**src/rtl/counter4_ctrl.sv**
```systemverilog
// counter4_ctrl: command-driven 4-bit prescaled counter with pause, abort, one-shot and auto-reload modes
module counter4_ctrl #(
    parameter int PRESC_W = 4
) (
    input  logic               clk,
    input  logic               reset,
    input  logic               cmd_valid,
    output logic               cmd_ready,
    input  logic [1:0]         cmd_op,
    input  logic [3:0]         cmd_limit,
    input  logic               cmd_reload,
    input  logic [PRESC_W-1:0] cmd_presc,
    output logic [3:0]         count,
    output logic               busy,
    output logic               tc_pulse,
    output logic               done
);

    typedef enum logic [1:0] {IDLE, RUN, PAUSED, DONE} state_e;

    localparam logic [1:0] OP_START = 2'b01;
    localparam logic [1:0] OP_PAUSE = 2'b10;
    localparam logic [1:0] OP_ABORT = 2'b11;

    state_e             state_q, state_d;
    logic [3:0]         count_q, count_d;
    logic [PRESC_W-1:0] psc_q, psc_d;
    logic [3:0]         limit_q, limit_d;
    logic               reload_q, reload_d;
    logic [PRESC_W-1:0] presc_q, presc_d;
    logic               tc_q, tc_d;
    logic               busy_q, done_q, ready_q;
    logic               accept, tick;

    // ready is low only in DONE, so accepted commands never land in DONE
    assign accept = cmd_valid && ready_q;
    assign tick   = (state_q == RUN) && (psc_q == presc_q);

    // next-state: a START/ABORT/PAUSE command pre-empts any tick in the same cycle; NOP lets the tick through
    always_comb begin
        state_d  = state_q;
        count_d  = count_q;
        psc_d    = psc_q;
        limit_d  = limit_q;
        reload_d = reload_q;
        presc_d  = presc_q;
        tc_d     = 1'b0;
        if (accept && cmd_op == OP_START) begin
            limit_d  = cmd_limit;
            reload_d = cmd_reload;
            presc_d  = cmd_presc;
            count_d  = 4'd0;
            psc_d    = '0;
            state_d  = RUN;
        end else if (accept && cmd_op == OP_ABORT) begin
            count_d  = 4'd0;
            psc_d    = '0;
            state_d  = IDLE;
        end else if (accept && cmd_op == OP_PAUSE && state_q == RUN) begin
            state_d  = PAUSED;
        end else if (accept && cmd_op == OP_PAUSE && state_q == PAUSED) begin
            state_d  = RUN;
        end else if (state_q == DONE) begin
            state_d  = IDLE;
        end else if (state_q == RUN) begin
            psc_d = tick ? '0 : psc_q + 1'b1;
            if (tick && count_q != limit_q) begin
                count_d = count_q + 4'd1;
            end else if (tick) begin
                tc_d    = 1'b1;
                count_d = reload_q ? 4'd0 : count_q;
                state_d = reload_q ? RUN : DONE;
            end
        end
    end

    // state and registered outputs, cleared asynchronously by reset
    always_ff @(posedge clk or negedge reset) begin
        if (!reset) begin
            state_q  <= IDLE;
            count_q  <= 4'd0;
            psc_q    <= '0;
            limit_q  <= 4'd0;
            reload_q <= 1'b0;
            presc_q  <= '0;
            tc_q     <= 1'b0;
            busy_q   <= 1'b0;
            done_q   <= 1'b0;
            ready_q  <= 1'b1;
        end else begin
            state_q  <= state_d;
            count_q  <= count_d;
            psc_q    <= psc_d;
            limit_q  <= limit_d;
            reload_q <= reload_d;
            presc_q  <= presc_d;
            tc_q     <= tc_d;
            busy_q   <= (state_d == RUN) || (state_d == PAUSED);
            done_q   <= (state_d == DONE);
            ready_q  <= (state_d != DONE);
        end
    end

    assign count     = count_q;
    assign busy      = busy_q;
    assign tc_pulse  = tc_q;
    assign done      = done_q;
    assign cmd_ready = ready_q;

endmodule

```
**config.mk**
```make
export PLATFORM = ihp-sg13g2
export DESIGN_NAME = counter4_ctrl
export DESIGN_NICKNAME = d
export VERILOG_FILES = /design/src/rtl/counter4_ctrl.sv
export SDC_FILE = /design/constraint.sdc
export NUM_CORES = 1
export LEC_CHECK = 0
export ABC_AREA = 0
export ABC_CLOCK_PERIOD_IN_PS = 1800
export BUFFER_PORTS_ARGS = -buffer_cell sg13g2_buf_2
export CORE_AREA = 18 18 88 91
export CTS_BUF_LIST = sg13g2_buf_4 sg13g2_buf_8
export CTS_CLUSTER_SIZE = 5
export DETAILED_ROUTE_END_ITERATION = 8
export DIE_AREA = 0 0 106 109
export GPL_ROUTABILITY_DRIVEN = 1
export GPL_TIMING_DRIVEN = 0
export PLACE_DENSITY = 0.64
export RECOVER_POWER = 25
export SLEW_MARGIN = 10
export SYNTH_ARGS = -nofsm -noshare
export SYNTH_HDL_FRONTEND = slang
export SYNTH_SLANG_ARGS = --single-unit
```
**constraint.sdc**
```tcl
create_clock -name clk -period 1.8 [get_ports clk]
set_clock_uncertainty 0.2 [all_clocks]
set_input_delay 0.09 -clock clk [delete_from_list [all_inputs] [get_ports clk]]
set_output_delay 0.09 -clock clk [all_outputs]
set_load 0.05 [all_outputs]
```
==> results of run 1 <==
## area by class of cell
cell class | instances | share of cell area [%]
flip-flops and latches | 23 | 43.01
multi-input cells | 86 | 35.73
repair buffers | 38 | 16.14
clock buffers | 5 | 2.770
inverters | 9 | 1.870
plain buffers | 1 | 0.2770
clock inverters | 1 | 0.2078
## sequential cells by signal, summed over array words and instances, names as in the netlist
| name | flops |
|---|---|
| presc_q | 4 |
| cmd_ready | 1 |
| limit_q | 4 |
| tc_pulse | 1 |
| busy | 1 |
| count | 4 |
| done | 1 |
| reload_q | 1 |
| state_q | 2 |
| psc_q | 4 |
## cell families after synthesis
kind of cell / Yosys count
multiplexers: 8
flip-flops: 23
AO/OA/AOI/OAI: 18
XOR/XNOR: 12
buffers and inverters: 10
AND/OR/NAND/NOR: 48
## cells in the mapped netlist (all sizes together)
cell type | n | area (sq um)
dfrbpq | 23 | 1127
nor2b | 3 | 30.84
nand3 | 5 | 45.36
or2 | 2 | 18.14
inv | 9 | 48.99
a21oi | 5 | 45.36
o21ai | 5 | 45.36
nor4 | 4 | 54.43
nand3b | 2 | 25.40
nand2 | 8 | 58.06
nor2 | 13 | 94.35
nand4 | 2 | 21.77
buf | 1 | 7.258
nor3 | 3 | 27.22
nand2b | 1 | 9.072
and2 | 4 | 36.29
and3 | 1 | 12.70
a21o | 3 | 38.10
a22oi | 5 | 54.24
xor2 | 5 | 72.58
mux2 | 8 | 145.2
xnor2 | 7 | 101.6
## repair_timing
action,4_1_cts,5_1_grt
setup buffers,0,0
gates resized for setup,0,0
hold endpoints to repair,12,0
hold buffers,12,0
## metal layers
metal	routed length, microns	vias to the layer above
Metal1	-	516
Metal2	2134	415
Metal3	1491	12
Metal4	56	0
Metal5	0	-
## worst min-delay path by stage
stage | end | slack [ps]
2_1_floorplan | busy | -30
3_3_place_gp | reload_q | 60
3_5_place_dp | reload_q | 60
4_1_cts | state_q[0] | 40
5_1_grt | tc_pulse | 50
6_report | state_q[0] | 30
## report_power, final
part           switching, mW  internal, mW
Clock                  0.107         0.104
Sequential            0.0608         0.821
Combinational          0.173         0.148
## metrics by stage
step	area, sq um	power [mW]	util [%]
4_1_cts	2620	1.422	52.41
6_report	2620	1.414	52.41
3_5_place_dp	2346	1.191	46.93
2_1_floorplan	2119	1.102	-
5_1_grt	2620	1.483	52.41
3_3_place_gp	2310	1.175	46.21
## critical path: cells and delay by family, from the launching register on
family / cells / cell delay [ps]
and+or+nand+nor: 1 / 190
DFF: 1 / 240
xor gates and xnor gates: 1 / 140
AOI/OAI and AO/OA: 3 / 620
==> metrics.md, run 1 <==
| Metric | Value |
|---|---|
| Synth Net Count | between 100 and 150 |
| HPWL after DPL | roughly 2.8 mm |
| Die area | around 12000 sq um |
| FF-to-FF End | count[2] |
| Largest net degree at the start of global routing | 9 |
| Mapped Avg Cell Area | 17.81 sq um |
| Total grt overflow | 0 |
| Synth Cell Area | about 2100 sq um |
| TritonCTS clock tree | done |
| DRT iter0 DRCs | between 60 and 70 |
| Fin. Hold Viols | 0 |
| RSZ-0062 raised after global routing | false |
| Routability Congestion | roughly 0.46 |
| Worst slew pin tran | 330.2 ps |
| Synth Instances | 119 |
| Crit path launch | psc_q[0] |
| Fmax | ~660 MHz |
| Port Buffer Count | 21 |
| Post-synthesis mux area share | around 7% |
| Largest family of logic cells by synthesized area | simple AND/OR/NAND/NOR gates |
| Cell mode on critical path | a21o_1 |
| HP Class | input pin to asynchronous set/reset pin |
| Slowest stage delay, CP | 330 ps |
| CTS sink cnt | 23 |
| Setup tns final | 0 ps |
| DR pass1 iterations | 4 |
| Clock Tree Buf Depth | 2 |
| Metal3 usage | 7.655% |
| Initial Util | 42.40% |
| Cell variety after synth | 24 |
| Clock latency on the worst-skew pair | ~190 ps |
| Cts bufs inserted | 5 |
| Sequential element share of the synthesized area | 53.17% |
| Leakage power | 162.6 nW |
| Worst-path maximum fanout | 7 |
| Final antenna-violating net count | 0 |
| Crit path to | count[2] |
| CP arrival | ~1400 ps |
| First-pass GRT wire length | 6.228 mm |
| Setup Crit Path Kind | register to register |
| Vias per Instance | 5.785 |
| Vias in the first global route | around 1000 |
| Tap cells | 0 |
| Footprint of the multi-input gates | 936.2 sq um |
| Max-slew violation count | 0 |
| # rows | 19 |
| Final worst slack | 286.4 ps |
| Final hold slack | 31.88 ps |
| Diodes inserted | 0 |
| Detailed-route via count | 943 |
| Simple-gate share of the synthesized area | approximately a fifth |
| Pre-CTS setup slack | 308.8 ps |
| Reg2reg setup slack | 290 ps |
| Tcrit/Tclk final | 84.09% |
| Yosys warns | 1 |
| Routed Wire Length | 3.682 mm |
| Max-cap viol count | 0 |
| Total GRT Usage | slightly below 5% |
| Peak VDD IR | 0.003314 V |
| Placed Cells | roughly 150 |
| Clock-pin transition on the worst setup and hold timing paths | 40 ps |
| Period minus WS final | 1514 ps |
| Sequential Area | 1127 sq um |
| Area delta synth->final | 23.63% |
| CP cell instances | xnor2_1, nand3_1, o21ai_1, a21o_1, a21o_1 |
| Reg2reg path depth | 5 |
| Max-fanout violation count | 0 |
| Avg WL per Cell | 22.59 microns |
| Required time of the critical path | ~1700 ps |
| Slowest cell on crit path | o21ai_1 |
| Most frequent cells in the layout | 23 x dfrbpq_1, 21 x buf_2, 13 x nor2_1 |
| IO Pins | 22 |
| Final Non-Filler Cells | 163 |
| FILL cells | between 200 and 300 |
| Crit end category | register |
| Final setup violating endpoints | 0 |
| Post-synthesis xor/xnor area fraction | 8.220% |
| Width of the chip | approximately 110 microns |
| Root Driver | buf_4 |
| # H-tree levels | 2 |
| Grt Metal4 use | 0% |
| NumNets Final | 178 |
| Commonest non-fill, non-tap cell in the layout | dfrbpq_1 |
| Worst reg2reg path startpoint | psc_q[0] |
| Critical path startpoint category | register |
| Layout cell share with drive strength beyond 1 | 17.18% |
| Status | complete, no violations |
| Die Ht | 109 microns |
| Core ar. | 4999 sq um |
| Initial antenna violation count | 0 |
| Post-synthesis compound-gate area fraction | 8.639% |
| Drt drc | 0 |
| Synth Register Bits | 23 |
| Worst rel slew slack | 86.83% |
| PwrDens | 539.6 nW/um^2 |
| GR peak layer | Metal2 |
| Metal2 Use GR | 12.64% |
(Power assumes the default switching activity.)
==> inputs of run 2 (changes only) <==
- ABC_CLOCK_PERIOD_IN_PS: 1800 -> 1450
- clock period: 1.8 -> 1.45 ns (I/O delays scaled with it)
==> run 2 against run 1 <==
  * Worst setup slack got worse by 220 ps
  * Via count grew 3.1%
  * Final cell count increased by 4.3%
  * Largest power group unchanged
  * Sequential power rose by 25%
  * Sequential share of layout area decreased by 1.6 points
==> metrics.md, run 2 (synthesis gave the netlist of run 1 again) <==
| Metric | Value |
|---|---|
| Status | complete, no violations |
| CP arrival | 1260 ps (-130 ps) |
| DR pass1 iterations | 4 (unchanged) |
| Avg WL per Cell | 22.74 microns (+0.65%) |
| Final antenna-violating net count | 0 (unchanged) |
| DR WL Metal3 | 1.514 mm (+1.5%) |
| GR peak layer | Metal2 |
| CTS sink cnt | 23 (unchanged) |
| Sequential Area | 1130 sq um (+0.32%) |
| # H-tree levels | 2 (unchanged) |
| NumNets Final | 185 (+3.9%) |
| PwrDens | 656.3 nW/um^2 (+22%) |
| Layout cell share with drive strength beyond 1 | 22.35% (+5.2 points) |
| Commonest non-fill, non-tap cell in the layout | buf_2 |
| Vias per Instance | 5.718 (-1.2%) |
| FILL cells | 285 (-1.7%) |
| Metal2 Use GR | 12.72% (+0.081 points) |
| TritonCTS clock tree | done |
| Vias in the first global route | 1048 (+1.6%) |
| Metal3 usage | 7.655% (unchanged) |
| P_int | 1.354 mW (+26%) |
| Total grt overflow | 0 (unchanged) |
| Combinational fraction of design power | 24.2% (+1.5 points) |
| Final setup violating endpoints | 0 (unchanged) |
| Cts bufs inserted | 5 (unchanged) |
| Max-slew violation count | 0 (unchanged) |
| Core ar. | 4999 sq um (unchanged) |
| Footprint of the multi-input gates | 968.9 sq um (+3.5%) |
| Worst rel slew slack | 90.40% (+3.6 points) |
| HP Class | input pin to asynchronous set/reset pin |
| Peak VDD IR | 0.003817 V (+15%) |
| Die Ht | 109 microns (unchanged) |
| Worst-path maximum fanout | 6 (-1) |
| Routed Wire Length | 3.865 mm (+5.0%) |
| Width of the chip | 106 microns (unchanged) |
| Routed wl Metal4 | 61 microns (+8.9%) |
| Post-place instance area | 2346 sq um (unchanged) |
| HPWL after DPL | 2.812 mm (unchanged) |
| Max-cap viol count | 0 (unchanged) |
| Total Power | 1.792 mW (+27%) |
| Final worst slack | 66.43 ps (-219.9 ps) |
| Max-fanout violation count | 0 (unchanged) |
| Final instance area | 2731 sq um (+4.2%) |
| Grt Metal4 use | 0% (unchanged) |
| Total GRT Usage | 4.968% (+0.018 points) |
| Drt drc | 0 (unchanged) |
| Clock Tree Buf Depth | 2 (unchanged) |
| Port Buffer Count | 21 (unchanged) |
| Detailed-route via count | 972 (+3.1%) |
| Metal2 wire length | 2.289 mm (+7.3%) |
| Area delta synth->final | 28.85% |
| Initial Util | 42.40% (unchanged) |
| Diodes inserted | 0 (unchanged) |
| Switching pwr | 0.4382 mW (+29%) |
| Routability Congestion | 0.4585 (unchanged) |
| Pre-CTS setup slack | -41.17 ps (-350.0 ps) |
| DRT iter0 DRCs | 48 (-26%) |
| Fmax | 722.8 MHz |
| Period minus WS final | 1384 ps |
| Leakage power | 156.7 nW (-3.7%) |
| Die area | 11550 sq um (unchanged) |
| Sequential share of power | 61.2% (-1.2 points) |
| First-pass GRT wire length | 6.242 mm (+0.22%) |
| Crit end category | register |
| Clock latency on the worst-skew pair | 190 ps (about the same) |
| Tap cells | 0 (unchanged) |
| IO Pins | 22 (unchanged) |
| Clock-pin transition on the worst setup and hold timing paths | 40 ps (about the same) |
| Fin. Hold Viols | 0 (unchanged) |
| Setup Crit Path Kind | input pin to register |
| Most frequent cells in the layout | 22 x buf_2, 21 x dfrbpq_1, 12 x nor2_1, 12 x dlygate4sd3_1, 10 x inv_1 |
| Largest net degree at the start of global routing | 9 (unchanged) |
| Critical path startpoint category | input pin |
| Required time of the critical path | 1330 ps (-340 ps) |
| Post-layout util | 54.63% (+2.2 points) |
| # rows | 19 (unchanged) |
| Root Driver | buf_4 |
| Tcrit/Tclk final | between 90% and 100% |
| Clock power share | 14.7% (-0.2 points) |
| Worst slew pin tran | 240.7 ps (-89.49 ps) |
| Switch share | 24.45% (+0.34 points) |
| Initial antenna violation count | 0 (unchanged) |
[run 2: cell types whose count changed in the layout (fill, tap and decap cells not counted), moves of 2 or more]
cell      previous run  this run
dfrbpq_1            23        21
buf_1                6         9
nor4_1               3         1
nor4_2               1         3
dfrbpq_2             0         2
buf_4                5         8
[run 2: cell type report]
type / instances / area share (%)
plain buffers: 1 / 0.2658
multi-input cells: 86 / 35.48
clock inverters: 1 / 0.1993
repair buffers: 45 / 18.21
inverters: 9 / 1.794
clock buffers: 5 / 2.658
flip-flops and latches: 23 / 41.40
[run 2: metal layers]
layer   share of wire (%)  vias to the layer above
Metal1                  -                      529
Metal2                 59                      427
Metal3                 39                       16
Metal4                1.6                        0
Metal5                  0                        -
[run 2: repair_timing]
action	4_1_cts	5_1_grt
endpoints found under the hold margin	12	0
pin swaps	2	3
setup buffers	2	5
endpoints found under the setup margin	7	16
resized for setup	1	7
hold buffers	12	0
[run 2: through the flow]
| step | setup TNS [ps] | hold WS (ps) | std cells |
|---|---|---|---|
| floorplan | 0 | -48.19 | 119 |
| global placement | -5.153 | 38.63 | 140 |
| detailed placement | -193.4 | 43.34 | 145 |
| CTS | -11.46 | 23.18 | 165 |
| global route | -146.5 | 27.55 | 170 |
| finish | 0 | 14.87 | 170 |
[run 2: final timing paths]
kind	start	endpoint	slack, ps	cells past startpoint
setup / recovery	cmd_op[1]	state_q[0]	70	8
hold / removal	reset	state_q[0]	10	2
setup reg to reg	count[1]	count[0]	70	6
hold reg to reg	presc_q[0]	presc_q[0]	130	1
max in group asynchronous	reset	presc_q[1]	730	3
min in group clk	cmd_valid	busy	20	4
[run 2: power by group through the flow]
stage               clock network, mW  logic (mW)  registers [mW]
floorplan                           0       0.229            1.14
global placement                    0       0.360            1.10
detailed placement                  0       0.373            1.11
CTS                             0.270       0.404            1.10
global route                    0.294       0.473            1.11
finish                          0.263       0.433            1.10
[run 2: worst max-delay path: stages]
cell	delay (ps)
dlygate4sd3_1	360
buf_4	110
nand3b_1	90
buf_4	100
nor3_2	60
a21oi_1	50
o21ai_1	40
dlygate4sd3_1	370
